File: config.mk
export PLATFORM = asap7
export DESIGN_NAME = de3d_tc_mc_we_n_flat
export DESIGN_NICKNAME = d
export VERILOG_FILES = /design/src/rtl/de3d_tc_mc_we_n_if.sv /design/src/rtl/de3d_tc_mc_we_n.sv /design/src/flat_wrapper.sv
export SDC_FILE = /design/constraint.sdc
export NUM_CORES = 1
export LEC_CHECK = 0
export BUFFER_PORTS_ARGS = -buffer_cell BUFx2_ASAP7_75t_R
export CAP_MARGIN = 20
export CORE_MARGIN = 0.75
export CORE_UTILIZATION = 58
export CORNER = TC
export DETAILED_ROUTE_END_ITERATION = 10
export MAX_ROUTING_LAYER = M5
export PLACE_DENSITY = 0.86
export SETUP_SLACK_MARGIN = 2.0
export SYNTH_ARGS = -nofsm -noshare
export SYNTH_HDL_FRONTEND = slang
export SYNTH_SLANG_ARGS = --single-unit
File: constraint.sdc
# times in ps, capacitances in fF
create_clock -name mclock -period 480 [get_ports mclock]
set_input_delay 24 -clock mclock [delete_from_list [all_inputs] [get_ports mclock]]
set_output_delay 24 -clock mclock [all_outputs]
set_load 1 [all_outputs]
File: src/rtl/de3d_tc_mc_we_n_if.sv
// rtl/de3d_tc_mc_we_n_if.sv - texture cache line-fill write-enable bus
// Purpose: groups the burst control, push and RAM write signals between the
//    memory controller (master) and the bank write-enable generator (slave).
// Ports (slave view):
//    burst_start, ram_sel, burst_len, line_idx, tex_push_en : inputs
//    ram_wen, ram_waddr, busy, burst_done, push_err         : outputs
interface de3d_tc_mc_we_n_if #(
   parameter int NUM_BANKS = 4,
   parameter int LEN_W     = 6,
   parameter int LINE_W    = 5
);
   localparam int BANK_W = $clog2(NUM_BANKS);
   localparam int ROW_W  = LEN_W - BANK_W;

   logic                    burst_start;
   logic [BANK_W-1:0]       ram_sel;
   logic [LEN_W-1:0]        burst_len;
   logic [LINE_W-1:0]       line_idx;
   logic                    tex_push_en;
   logic [NUM_BANKS-1:0]    ram_wen;
   logic [LINE_W+ROW_W-1:0] ram_waddr;
   logic                    busy;
   logic                    burst_done;
   logic                    push_err;

   modport master (
      output burst_start, ram_sel, burst_len, line_idx, tex_push_en,
      input  ram_wen, ram_waddr, busy, burst_done, push_err
   );

   modport slave (
      input  burst_start, ram_sel, burst_len, line_idx, tex_push_en,
      output ram_wen, ram_waddr, busy, burst_done, push_err
   );
endinterface

File: src/rtl/de3d_tc_mc_we_n.sv
// rtl/de3d_tc_mc_we_n.sv - texture RAM bank write-enable generator for line fills
// Purpose: spreads a burst of pushed data words across NUM_BANKS texture RAM
//    banks in rotation, producing a one-hot bank write enable and a bank-local
//    address {line, row} for every accepted push.
// Ports:
//    mclock : memory controller clock, rising edge
//    rstn   : asynchronous active-low reset
//    bus    : slave side of de3d_tc_mc_we_n_if (burst control in, RAM writes out)
module de3d_tc_mc_we_n #(
   parameter int NUM_BANKS = 4,
   parameter int LEN_W     = 6,
   parameter int LINE_W    = 5
) (
   input  logic               mclock,
   input  logic               rstn,
   de3d_tc_mc_we_n_if.slave   bus
);
   localparam int BANK_W = $clog2(NUM_BANKS);
   localparam logic [LEN_W-1:0] CNT_ONE = LEN_W'(1);

   typedef enum logic {IDLE, FILL} state_t;

   state_t            state;
   logic [BANK_W-1:0] base_q;
   logic [LEN_W-1:0]  len_q;
   logic [LEN_W-1:0]  cnt_q;
   logic [LINE_W-1:0] line_q;
   logic              burst_done_q;
   logic              push_err_q;

   logic              push_ok;
   logic              last_word;
   logic [BANK_W-1:0] bank;
   logic [LEN_W-1:0]  len_m1;

   // A burst_start wins over a coincident push; that push is dropped.
   assign push_ok   = bus.tex_push_en & (state == FILL) & ~bus.burst_start;

   // NUM_BANKS is a power of two, so the BANK_W-bit sum wraps naturally.
   assign bank      = base_q + cnt_q[BANK_W-1:0];

   // len_q == 0 encodes a full 2^LEN_W burst; the wrapping subtract covers it.
   assign len_m1    = len_q - CNT_ONE;
   assign last_word = (cnt_q == len_m1);

   always_comb begin
      bus.ram_wen = '0;
      if (push_ok)
         bus.ram_wen[bank] = 1'b1;
   end

   assign bus.ram_waddr  = {line_q, cnt_q[LEN_W-1:BANK_W]};
   assign bus.busy       = (state == FILL);
   assign bus.burst_done = burst_done_q;
   assign bus.push_err   = push_err_q;

   always_ff @(posedge mclock or negedge rstn) begin
      if (!rstn) begin
         state        <= IDLE;
         base_q       <= '0;
         len_q        <= '0;
         cnt_q        <= '0;
         line_q       <= '0;
         burst_done_q <= 1'b0;
         push_err_q   <= 1'b0;
      end else begin
         burst_done_q <= 1'b0;
         push_err_q   <= bus.tex_push_en & ~push_ok;
         if (bus.burst_start) begin
            // Restarts from any state; an aborted burst never signals done.
            base_q <= bus.ram_sel;
            len_q  <= bus.burst_len;
            line_q <= bus.line_idx;
            cnt_q  <= '0;
            state  <= FILL;
         end else if (push_ok) begin
            cnt_q <= cnt_q + CNT_ONE;
            if (last_word) begin
               state        <= IDLE;
               burst_done_q <= 1'b1;
            end
         end
      end
   end
endmodule

File: src/flat_wrapper.sv
// flat-port wrapper written by rule: the top's interface ports become plain ports
module de3d_tc_mc_we_n_flat 
#(
   parameter int NUM_BANKS = 4,
   parameter int LEN_W     = 6,
   parameter int LINE_W    = 5
)
  (mclock, rstn, bus_burst_start, bus_ram_sel, bus_burst_len, bus_line_idx, bus_tex_push_en, bus_ram_wen, bus_ram_waddr, bus_busy, bus_burst_done, bus_push_err);
  de3d_tc_mc_we_n_if #(.NUM_BANKS(NUM_BANKS), .LEN_W(LEN_W), .LINE_W(LINE_W)) bus_i ();
  input  logic mclock;
  input  logic rstn;
  input wire logic [$bits(bus_i.burst_start)-1:0] bus_burst_start;
  input wire logic [$bits(bus_i.ram_sel)-1:0] bus_ram_sel;
  input wire logic [$bits(bus_i.burst_len)-1:0] bus_burst_len;
  input wire logic [$bits(bus_i.line_idx)-1:0] bus_line_idx;
  input wire logic [$bits(bus_i.tex_push_en)-1:0] bus_tex_push_en;
  output wire logic [$bits(bus_i.ram_wen)-1:0] bus_ram_wen;
  output wire logic [$bits(bus_i.ram_waddr)-1:0] bus_ram_waddr;
  output wire logic [$bits(bus_i.busy)-1:0] bus_busy;
  output wire logic [$bits(bus_i.burst_done)-1:0] bus_burst_done;
  output wire logic [$bits(bus_i.push_err)-1:0] bus_push_err;
  assign bus_i.burst_start = bus_burst_start;
  assign bus_i.ram_sel = bus_ram_sel;
  assign bus_i.burst_len = bus_burst_len;
  assign bus_i.line_idx = bus_line_idx;
  assign bus_i.tex_push_en = bus_tex_push_en;
  assign bus_ram_wen = bus_i.ram_wen;
  assign bus_ram_waddr = bus_i.ram_waddr;
  assign bus_busy = bus_i.busy;
  assign bus_burst_done = bus_i.burst_done;
  assign bus_push_err = bus_i.push_err;
  de3d_tc_mc_we_n #(.NUM_BANKS(NUM_BANKS), .LEN_W(LEN_W), .LINE_W(LINE_W)) u_core (.mclock(mclock), .rstn(rstn), .bus(bus_i));
endmodule
==> Word-level counts from Yosys, hierarchy flattened <==
Cells that the tools add are included.
{ "classes": {"addsub": 3, "magnitude_cmp": 2, "n_eq_ne": 1, "n_mux": 11, "n_bitwise": 5, "reduce_logical": 4} }
{ "ops": {"columns": ["operator", "count"], "rows": [
  ["$mux W6", 2],
  ["$mux W1", 7],
  ["$add A6 B1 Y6 const B", 1],
  ["$eq A6 B6 Y1", 1],
  ["$sub A6 B1 Y6 const B", 1],
  ["$mux W4", 1],
  ["$reduce_bool A2 Y1", 2],
  ["$and A1 B1 Y1", 3],
  ["$lt A2 B3 Y1 const B", 1],
  ["$add A2 B2 Y2", 1],
  ["$demux W1 S2", 1],
  ["$ge A2 B1 Y1 const B", 1],
  ["$not A1 Y1", 2],
  ["$reduce_and A2 Y1", 1],
  ["$logic_and A1 B1 Y1", 1]
]} }
{ "word_totals": {"reg_bits": 22, "inputBits": 17} }

==> Logic depth before layout (Yosys ltp) <==
Gate-level depths: netlist of the first run.
{ "logic_depth": {"depth_word": 6, "depth_mapped": 6, "ltp_nobuf": 5} }

==> Worst setup path after synthesis of the first run <==
OpenSTA, ideal clock, no wires.
{ "synth_timing": {"kind": "flip-flop to flip-flop", "from": "reg u_core.cnt_q[3]", "to": "reg u_core.burst_done_q, in the netlist u_core.bus.burst_done", "setup_time_ps": 21.7, "arrival_ps": 243.1, "slack_ps": 215.2, "path_stages_with_launch": 6, "synth_period_minus_slack_ps": 264.8, "path_cell_list": "DFFASRHQNx1 XNOR2x1 OR4x1 OA211x2 OR5x1 NOR2x1"} }
{ "synth_between": {"elab_chain_cells": 4} }
{ "synth_lines": {"columns": ["element", "line_no", "source"], "rows": [
  ["from (decl)", "de3d_tc_mc_we_n.sv:26", "logic [LEN_W-1:0] cnt_q;"],
  ["from (signal assigned)", "de3d_tc_mc_we_n.sv:77", "cnt_q <= cnt_q + CNT_ONE;"],
  ["$eq A6 B6 Y1", "de3d_tc_mc_we_n.sv:44", "assign last_word = (cnt_q == len_m1);"],
  ["$mux W1", "de3d_tc_mc_we_n.sv:78", "if (last_word) begin"],
  ["$mux W1", "de3d_tc_mc_we_n.sv:76", "end else if (push_ok) begin"],
  ["$mux W1", "de3d_tc_mc_we_n.sv:69", "if (bus.burst_start) begin"],
  ["to (signal assigned)", "de3d_tc_mc_we_n.sv:64", "burst_done_q <= 1'b0;"],
  ["to (signal assigned)", "de3d_tc_mc_we_n.sv:67", "burst_done_q <= 1'b0;"],
  ["to (signal assigned)", "de3d_tc_mc_we_n.sv:80", "burst_done_q <= 1'b1;"],
  ["to (decl)", "de3d_tc_mc_we_n.sv:28", "logic burst_done_q;"]
]} }
Every way passes these cells.
A chain may end at the register's enable or synchronous reset.

==> Worst setup path in the final report of the first run <==
{ "layout_timing": {"from": "reg u_core.cnt_q[1]", "to": "out bus_ram_wen[2]"} }
{ "layout_between": {"elab_chain_cells": 6, "elab_cells_between_ends": 7} }
{ "layout_lines": {"columns": ["element", "line_no", "source"], "rows": [
  ["$add A2 B2 Y2 *", "de3d_tc_mc_we_n.sv:40", "assign bank = base_q + cnt_q[BANK_W-1:0];"],
  ["$lt A2 B3 Y1 (implied by the code) or $ge A2 B1 Y1 (tied branches)", "de3d_tc_mc_we_n.sv:49", "bus.ram_wen[bank] = 1'b1;"],
  ["$logic_and A1 B1 Y1 (implied by the code)", "de3d_tc_mc_we_n.sv:49", null],
  ["$mux W1 (implied by the code)", "de3d_tc_mc_we_n.sv:49", null],
  ["$demux W1 S2 *", "de3d_tc_mc_we_n.sv:49", null],
  ["$mux W4 *", "de3d_tc_mc_we_n.sv:48", "if (push_ok)"],
  ["to (decl)", "flat_wrapper.sv:17", "output wire logic [$bits(bus_i.ram_wen)-1:0] bus_ram_wen;"]
]} }
Mark *: on every way between the ends. The rest lies on a longest branch, timed or not.

==> impl_metrics.tcl, run 1 <==
set metrics [dict create \
    area_delta_synth_final_pct 26.8 \
    postLayoutCoreUtil_pct 76.3 \
    clock_sinks 22 \
    grt_first_pass_wirelength_um 515 \
    dpl_worst_slack_ps 208 \
    ys.warnings.count 1 \
    wl_m3_um 165 \
    hold_viol 0 \
    layout.nets 204 \
    worst_pin_slew_ps 112 \
    antenna_cells 0 \
    clock_skew_ps 4.30 \
    synth_area_leaders "DFFASRHQNx1 (47%), AO21x1 (7.3%), AND2x2 (4.9%), NOR2x1 (4.9%), XNOR2x2 (4.5%)" \
    critPathKind "flip-flop to output pin" \
    timing.rr.start "u_core.cnt_q[3]$_DFFE_PN0P_" \
    p_per_area_mw_per_mm2 4610 \
    slew_viol_final 0 \
    whs_endpoint "u_core.bus.push_err$_DFF_PN0_" \
    worst_r2r_endpoint "u_core.bus.burst_done$_DFF_PN0_" \
    htreeDepth 1 \
    place_hpwl_um 225 \
    top_layer "M5" \
    total_leakage_power_nw 15.1 \
    grt-ovfl-total 0 \
    drt-m2-wl_um 103 \
    vias 1288 \
    worstSetupEndpointType "output pin" \
    rsz0062_at_grt "false" \
    rrSetupSlack_ps 203 \
    drv_cap 0 \
    die_width_um 7.06 \
    cts_setup_buffers 0 \
    core_um2 29.7 \
    dieArea_um2 49.8 \
    hp-class "primary input to flip-flop" \
    drtIter0Drc 12 \
    synth_ff_type "DFFASRHQNx1" \
    fmax_ghz 3.39 \
    synthesis.area_um2 17.9 \
    std_cell_rows 20 \
    port_buffers 32 \
    timing.final.crit_share_pct 61.4 \
    seq_area_frac_synth_pct 46.6 \
    root_buffer "BUFx2" \
    io_pins 33 \
    die_y_um 7.06 \
    cp.arrival_ps 271 \
    wl_m4_um 22 \
    start_util_pct 60.2 \
    layout-drive-gt1-share_pct 38.2 \
    first_global_vias 1259 \
    synth_top_cells_by_count "DFFASRHQNx1 (22), INVx1 (17), AO21x1 (15), AND2x2 (10), NOR2x1 (10)" \
    wl_um 308 \
    synth_top_area_share_pct 46.6 \
    crit_start "u_core.cnt_q[1]$_DFFE_PN0P_" \
    synth.largest_area_cell "DFFASRHQNx1" \
    worstPathRequired_ps 456 \
    yosysMostFrequentCell "DFFASRHQNx1" \
    fin_ws_ps 185 \
    postRouteAntennaNets 0 \
    clk_latency_ps 47 \
    cts_buffers 3 \
    hold_depth 3 \
    path_clk_slew_ps 38 \
    synth.distinct_cells 23 \
    cts_buffer_depth 2 \
    fin_setup_tns_ps 0 \
    drc 0 \
    cts_tree "done" \
    grt.total_usage_pct 10.3 \
    grt_max_degree 23 \
    viasPerCell 5.70 \
    synthCells 129 \
    wire_per_inst_um 1.36 \
    min_period_ps 295 \
    min_from "bus_tex_push_en" \
    status "completed" \
    avgSynthCellArea_um2 0.139 \
    synthArstFlopShare_pct 100 \
    critPathLaunchType "flip-flop" \
    synth_seq_cells 22 \
    peakVddDrop_uv 3150 \
    slew-limit-headroom_pct 65.0 \
    worstPathMaxFanout 7 \
    place.gp.congestion 0.489 \
    r2r_cells 5 \
    firstDrtPassIters 2 \
    finalSetupViolCount 0 \
]
==> placed cells by master (no fill, tap or decap) <==
cell / count
XOR2x2: 4
OR2x2: 1
OR5x1: 2
NAND2x1: 7
OAI21x1: 1
XNOR2x1: 1
BUFx8: 1
AND4x1: 1
AND3x1: 9
BUFx2: 44
AO21x1: 15
XNOR2x2: 5
NAND3x1: 1
OA21x2: 4
DFFASRHQNx1: 22
OA22x2: 1
AND2x2: 10
INVx1: 17
TIEHIx1: 22
OR3x1: 4
NOR2x1: 10
OA211x2: 1
OR4x1: 3
==> registers in the layout (all words and copies together) (netlist names) <==
| register | count |
|---|---|
| u_core.len_q | 6 |
| u_core.bus.burst_done | 1 |
| u_core.bus.push_err | 1 |
| u_core.base_q | 2 |
| u_core.line_q | 5 |
| u_core.cnt_q | 6 |
| u_core.bus.busy | 1 |
==> layer usage <==
metal  up-vias  track usage (%)
M1         502                -
M2         690             15.9
M3          73             17.7
M4          23             1.76
M5           0             3.13
M6           0                -
M7           -                -
==> logic make-up after synthesis <==
group / after synthesis / synth area share (%)
compound gates: 22 / 11.7
xor+xnor: 10 / 9.04
buf+inv: 26 / 7.90
flops: 22 / 46.6
other cells: 1 / 0.244
simple gates: 48 / 24.5
==> worst max-delay path: stages, from the launching register on <==
cell and delay [ps]:
DFFASRHQNx1 94, XOR2x2 50, AND3x1 25, AO21x1 16, AND2x2 19, BUFx2 18
==> worst max path at each step <==
stage	end	slack, ps	cells after the start
CTS	bus_ram_wen[2]	186	5
floorplan	u_core.bus.burst_done$_DFF_PN0_	215	5
global placement	u_core.bus.burst_done$_DFF_PN0_	212	5
global route	bus_ram_wen[2]	176	5
finish	bus_ram_wen[2]	185	5
detailed placement	u_core.bus.burst_done$_DFF_PN0_	208	5
==> cell type report <==
| cell class | count | area [um2] |
|---|---|---|
| Sequential cell | 22 | 8.34 |
| Tap cell | 40 | 1.17 |
| Fill cell | 153 | 7.04 |
| Tie cell | 22 | 0.962 |
| Multi-Input combinational cell | 80 | 8.11 |
| Clock buffer | 4 | 0.394 |
| Timing Repair Buffer | 41 | 2.99 |
| Inverter | 17 | 0.744 |
==> what timing repair did <==
item / in CTS / in global routing
gates resized for setup: 0 / 0
hold endpoints to repair: 29 / 0
hold buffers: 9 / 0
==> where the power goes <==
group	internal, mW	total (mW)	switching [mW]
Combinational	0.0153	0.0284	0.0130
Sequential	0.0428	0.0467	0.00389
Clock	0.0135	0.0296	0.0162
Total	0.0716	0.105	0.0331
==> through the flow <==
stage                     hold slack, ps  std cells  instance area [um2]  power, mW
after global placement              41.6        213                 21.7     0.0745
final                               2.54        226                 22.7      0.105
after detailed placement            41.3        213                 21.7     0.0751
after CTS                           2.50        226                 22.7      0.105
after global routing                1.74        226                 22.7      0.109
after floorplan                     2.84        150                 18.8     0.0684
No activity file was read; power rests on OpenSTA's default activity.
==> run 2: changes to the inputs <==
Settings changed: CORE_UTILIZATION 58 to 54, PLACE_DENSITY 0.86 to 0.81.
Clock period 480 ps to 300 ps, I/O delays scaled along.
==> run 2 against run 1 <==
Combinational power increased by 83%. Register-to-register slack got worse by 170 ps. First-iteration DRC count decreased by 92%. Die area increased by 5.8%. Core utilization decreased by 2.2 points. Total power increased by 53%. Routed wire length increased by 7.5%. Clock-buffer cell count decreased by 1. Final cell count increased by 8.8%. Hold slack improved by 0.58 ps. Clock skew decreased by 0.46 ps. Non-clock buffer count increased by 19. Largest cell class unchanged.
==> impl_metrics.tcl, run 2 (same netlist as run 1, synthesis figures left out) <==
set metrics [dict create \
    drc 0 \
    cts_setup_buffers 0 \
    internal_power_uw 107 \
    die_y_um 7.26 \
    hold_viol 0 \
    cts_tree "done" \
    rsz0062_at_grt "false" \
    path_cells "BUFx3 -> XOR2x2 -> AND3x1 -> AO21x1 -> AND2x2 -> BUFx2" \
    wl_m3_um 180 \
    drtIter0Drc 1 \
    worstPathRequired_ps 285 \
    p_comb_share_pct 32.4 \
    slew_viol_final 0 \
    start_util_pct 55.2 \
    cts_buffers 3 \
    layout-drive-gt1-share_pct 43.6 \
    critPathLaunchType "flip-flop" \
    clock_sinks 22 \
    hp-class "primary input to async pin" \
    first_global_vias 1406 \
    cts_buffer_depth 2 \
    layout.nets 223 \
    grt_first_pass_wirelength_um 580 \
    dieArea_um2 52.7 \
    slew-limit-headroom_pct 70.2 \
    cts_resized 0 \
    viasPerCell 5.63 \
    drv_cap 0 \
    min_period_ps 278 \
    drt-m2-wl_um 108 \
    root_buffer "BUFx2" \
    cp.arrival_ps 263 \
    core_um2 32.5 \
    grt_max_degree 23 \
    p_sw_uw 53.2 \
    final_common_cell "BUFx2" \
    die_width_um 7.26 \
    clk_latency_ps 48 \
    finalSetupViolCount 0 \
    reg.largest.list "u_core.cnt_q (6), u_core.len_q (6), u_core.line_q (5)" \
    fmax_ghz 3.60 \
    worstPathMaxFanout 6 \
    fin_setup_tns_ps 0 \
    firstDrtPassIters 2 \
    area_delta_synth_final_pct 34.3 \
    postRouteAntennaNets 0 \
    wl_um 331 \
    port_buffers 32 \
    cpPeakStageDelay_ps 70 \
    clock_skew_ps 3.84 \
    worstSetupEndpointType "output pin" \
    status "completed" \
    place_hpwl_um 242 \
    hold_slack_ps 3.12 \
    std_cell_rows 21 \
    timing.final.crit_share_pct 92.7 \
    peakVddDrop_uv 4930 \
    swShare_pct 33.2 \
    wl_m4_um 24 \
    htreeDepth 1 \
    path_clk_slew_ps 35 \
    layout_common_cells "BUFx2 (58), DFFASRHQNx1 (22), TIEHIx1 (22)" \
    total_leakage_power_nw 16.5 \
    crit_slowest_cell "DFFASRHQNx1" \
    vias 1386 \
    grt-ovfl-total 0 \
    antenna_cells 0 \
    io_pins 33 \
    critPathKind "flip-flop to output pin" \
    worst_pin_slew_ps 95.3 \
    wire_per_inst_um 1.35 \
    grt.total_usage_pct 11.7 \
    pwr-share-seq_pct 45.7 \
    p_per_area_mw_per_mm2 6680 \
    pwr-share-clk_pct 21.9 \
    place.gp.congestion 0.528 \
]
[run 2: cell count changes in the layout (fill, tap and decap cells not counted), sizes merged]
| cell | change |
|---|---|
| BUF | +18 |
[run 2: what timing repair did]
action                                 4_1_cts  5_1_grt
setup endpoints to repair                    0        0
endpoints found under the hold margin       37        0
hold buffers                                23        0
[run 2: cell type report]
class                      instances  area (um2)
fill                             159        8.41
tap                               42        1.22
sequential                        22        8.34
multi-input combinational         80        8.11
clock buffer                       3       0.219
timing repair buffer              60        4.45
inverter                          17       0.744
tie                               22       0.962
[run 2: worst max-delay path: cells and delay by family, from the launching register on]
| kind | cells | cell delay, ps |
|---|---|---|
| DFF | 1 | 70 |
| buffers and inverters | 2 | 48 |
| and+or+nand+nor | 2 | 43 |
| xor gates and xnor gates | 1 | 38 |
| AOI/OAI and AO/OA | 1 | 16 |
[run 2: path summary, 6_finish.rpt]
kind	start	endpoint	slack [ps]	depth (start not counted)
worst max-delay path	u_core.cnt_q[1]$_DFFE_PN0P_	bus_ram_wen[2]	22	6
worst min-delay path	rstn	u_core.base_q[0]$_DFFE_PN0P_	3	3
worst max register to register	u_core.len_q[3]$_DFFE_PN0P_	u_core.bus.burst_done$_DFF_PN0_	34	5
worst min register to register	u_core.line_q[1]$_DFFE_PN0P_	u_core.line_q[1]$_DFFE_PN0P_	70	2
max in group asynchronous	rstn	u_core.cnt_q[4]$_DFFE_PN0P_	269	3
min in group mclock	bus_tex_push_en	u_core.bus.push_err$_DFF_PN0_	11	4
[run 2: through the flow]
stage | utilization [%] | power [mW] | setup slack [ps] | std cells | cell area, um2
after floorplan | - | 0.109 | 35.2 | 150 | 18.8
after global placement | 68.2 | 0.121 | 39.6 | 220 | 22.1
after detailed placement | 68.2 | 0.122 | 35.3 | 220 | 22.1
after CTS | 74.1 | 0.161 | 20.4 | 246 | 24.0
after global routing | 74.1 | 0.167 | 10.5 | 246 | 24.0
final | 74.1 | 0.161 | 21.9 | 246 | 24.0
[run 2: power by group through the flow]
stage | logic, mW | registers [mW] | clock network (mW)
floorplan | 0.0340 | 0.0755 | 0
detailed placement | 0.0466 | 0.0755 | 0
CTS | 0.0517 | 0.0734 | 0.0361
finish | 0.0521 | 0.0734 | 0.0352
global route | 0.0551 | 0.0738 | 0.0386
global placement | 0.0455 | 0.0753 | 0
[run 2: per-layer routing]
| layer | vias to the layer above | global-route usage, % | part of all wire, % |
|---|---|---|---|
| M1 | 539 | - | - |
| M2 | 742 | 17.1 | 33 |
| M3 | 82 | 20.4 | 54 |
| M4 | 23 | 2.37 | 7.3 |
| M5 | 0 | 3.82 | 5.1 |
| M6 | 0 | - | 0 |
| M7 | - | - | 0 |
==> run 3: changes to the inputs <==
Settings changed: PLACE_DENSITY 0.81 to 0.86.
==> run 3 against run 2 <==
Clock skew up 2.0 ps. Sequential share of layout area down 0.23 points. Core utilization rose by 0.49 points. Die area unchanged. Hold slack got worse by 1.9 ps. Non-clock buffer count up 1. Global-route usage grew 0.45 points. Design area up 0.67%. Clock-buffer cell count unchanged. Critical path type unchanged. Largest power group unchanged.
==> impl_metrics.tcl, run 3 (same netlist as run 1, synthesis figures left out) <==
set metrics [dict create \
    dieArea_um2 52.7 \
    multi_input_area_um2 8.11 \
    fmax_ghz 3.58 \
    worstSetupEndpointType "output pin" \
    viasPerCell 5.49 \
    layout-drive-gt1-share_pct 44.2 \
    path_cells "BUFx3 -> XOR2x2 -> AND3x1 -> AO21x1 -> AND2x2 -> BUFx2" \
    wire_per_inst_um 1.46 \
    crit_buf_inv 2 \
    drtIter0Drc 15 \
    peakVddDrop_uv 4170 \
    timing.final.crit_share_pct 93.2 \
    die_y_um 7.26 \
    cts_buffers 3 \
    layout_common_cells "BUFx2 (58), DFFASRHQNx1 (22), TIEHIx1 (22)" \
    clk_latency_ps 49 \
    place_hpwl_um 258 \
    finalSetupViolCount 0 \
    total_leakage_power_nw 16.8 \
    drt-m2-wl_um 100 \
    critPathLaunchType "flip-flop" \
    hp-class "primary input to async pin" \
    clock_skew_ps 5.79 \
    root_buffer "BUFx2" \
    port_buffers 32 \
    num-fill-cells 159 \
    crit_slowest_cell "DFFASRHQNx1" \
    p_per_area_mw_per_mm2 6820 \
    first_global_vias 1407 \
    slew-limit-headroom_pct 70.8 \
    path_delay_family "flip-flops" \
    place.gp.congestion 0.534 \
    grt_first_pass_wirelength_um 599 \
    drc 0 \
    cts_buffer_depth 2 \
    cp.arrival_ps 265 \
    postLayoutCoreUtil_pct 74.6 \
    cts_tree "done" \
    min_period_ps 280 \
    worstPathRequired_ps 285 \
    hold_slack_ps 1.21 \
    cts_resized 0 \
    std_cell_rows 21 \
    grt.total_usage_pct 12.2 \
    fin_setup_tns_ps 0 \
    htreeDepth 1 \
    hold_viol 0 \
    rsz0062_at_grt "false" \
    critPathKind "flip-flop to output pin" \
    dp_cells 221 \
    layout.nets 224 \
    regArea_um2 8.34 \
    postRouteAntennaNets 0 \
    grt_max_degree 23 \
    core_um2 32.5 \
    reg.largest.list "u_core.cnt_q (6), u_core.len_q (6), u_core.line_q (5)" \
    vias 1361 \
    worst_pin_slew_ps 93.3 \
    wl_um 363 \
    final_common_cell "BUFx2" \
    area_delta_synth_final_pct 35.2 \
    grt-ovfl-total 0 \
    slew_viol_final 0 \
    wl_m3_um 220 \
    die_width_um 7.26 \
    layoutNonFillerInstCount 248 \
    cpPeakStageDelay_ps 71 \
    start_util_pct 55.2 \
    firstDrtPassIters 4 \
    worstPathMaxFanout 6 \
    antenna_cells 0 \
    drv_cap 0 \
    wl_m4_um 29 \
    clock_sinks 22 \
    path_clk_slew_ps 41 \
    io_pins 33 \
    status "completed" \
]
[run 3: worst min-delay path, cell delays in order]
cell   delay (ps)
BUFx2          13
BUFx2          16
BUFx2          48
[run 3: path summary, 6_finish.rpt]
kind | from | to | slack (ps) | depth (start not counted)
worst min register to register | u_core.bus.busy$_DFFE_PN0P_ | u_core.bus.burst_done$_DFF_PN0_ | 67 | 2
worst max-delay path | u_core.cnt_q[1]$_DFFE_PN0P_ | bus_ram_wen[2] | 20 | 6
worst max register to register | u_core.len_q[3]$_DFFE_PN0P_ | u_core.bus.burst_done$_DFF_PN0_ | 31 | 5
max in group asynchronous | rstn | u_core.len_q[4]$_DFFE_PN0P_ | 271 | 3
min in group mclock | bus_tex_push_en | u_core.bus.push_err$_DFF_PN0_ | 9 | 4
worst min-delay path | rstn | u_core.line_q[2]$_DFFE_PN0P_ | 1 | 3
[run 3: stage by stage]
step | setup slack (ps) | cell area [um2] | power, mW
after CTS | 20.1 | 24.2 | 0.165
after global placement | 39.7 | 22.2 | 0.121
after global routing | 10.7 | 24.2 | 0.171
after floorplan | 35.2 | 18.8 | 0.109
after detailed placement | 36.3 | 22.2 | 0.122
final | 20.5 | 24.2 | 0.165
[run 3: routing by layer]
layer	track usage (%)	vias up	share of wire [%]
M1	-	542	-
M2	15.5	699	28
M3	24.1	99	61
M4	2.29	21	8.0
M5	2.69	0	3.6
M6	-	0	0
M7	-	-	0
[run 3: final cells by class]
class,instances,share of cell area [%]
repair buffers,61,18.7
clock inverters,1,0.301
well taps,42,5.06
multi-input cells,80,33.5
tie cells,22,3.98
clock buffers,3,0.904
inverters,17,3.07
flip-flops and latches,22,34.5
[run 3: timing repair]
action / in CTS / in global routing
hold buffers: 23 / 0
setup buffers: 0 / 0
hold endpoints to repair: 37 / 0
[run 3: power breakdown]
part	internal (mW)	switching, mW	leakage [nW]	total, mW
Combinational	0.0284	0.0244	12.9	0.0527
Clock	0.0118	0.0275	0.281	0.0393
Sequential	0.0685	0.00465	3.66	0.0731
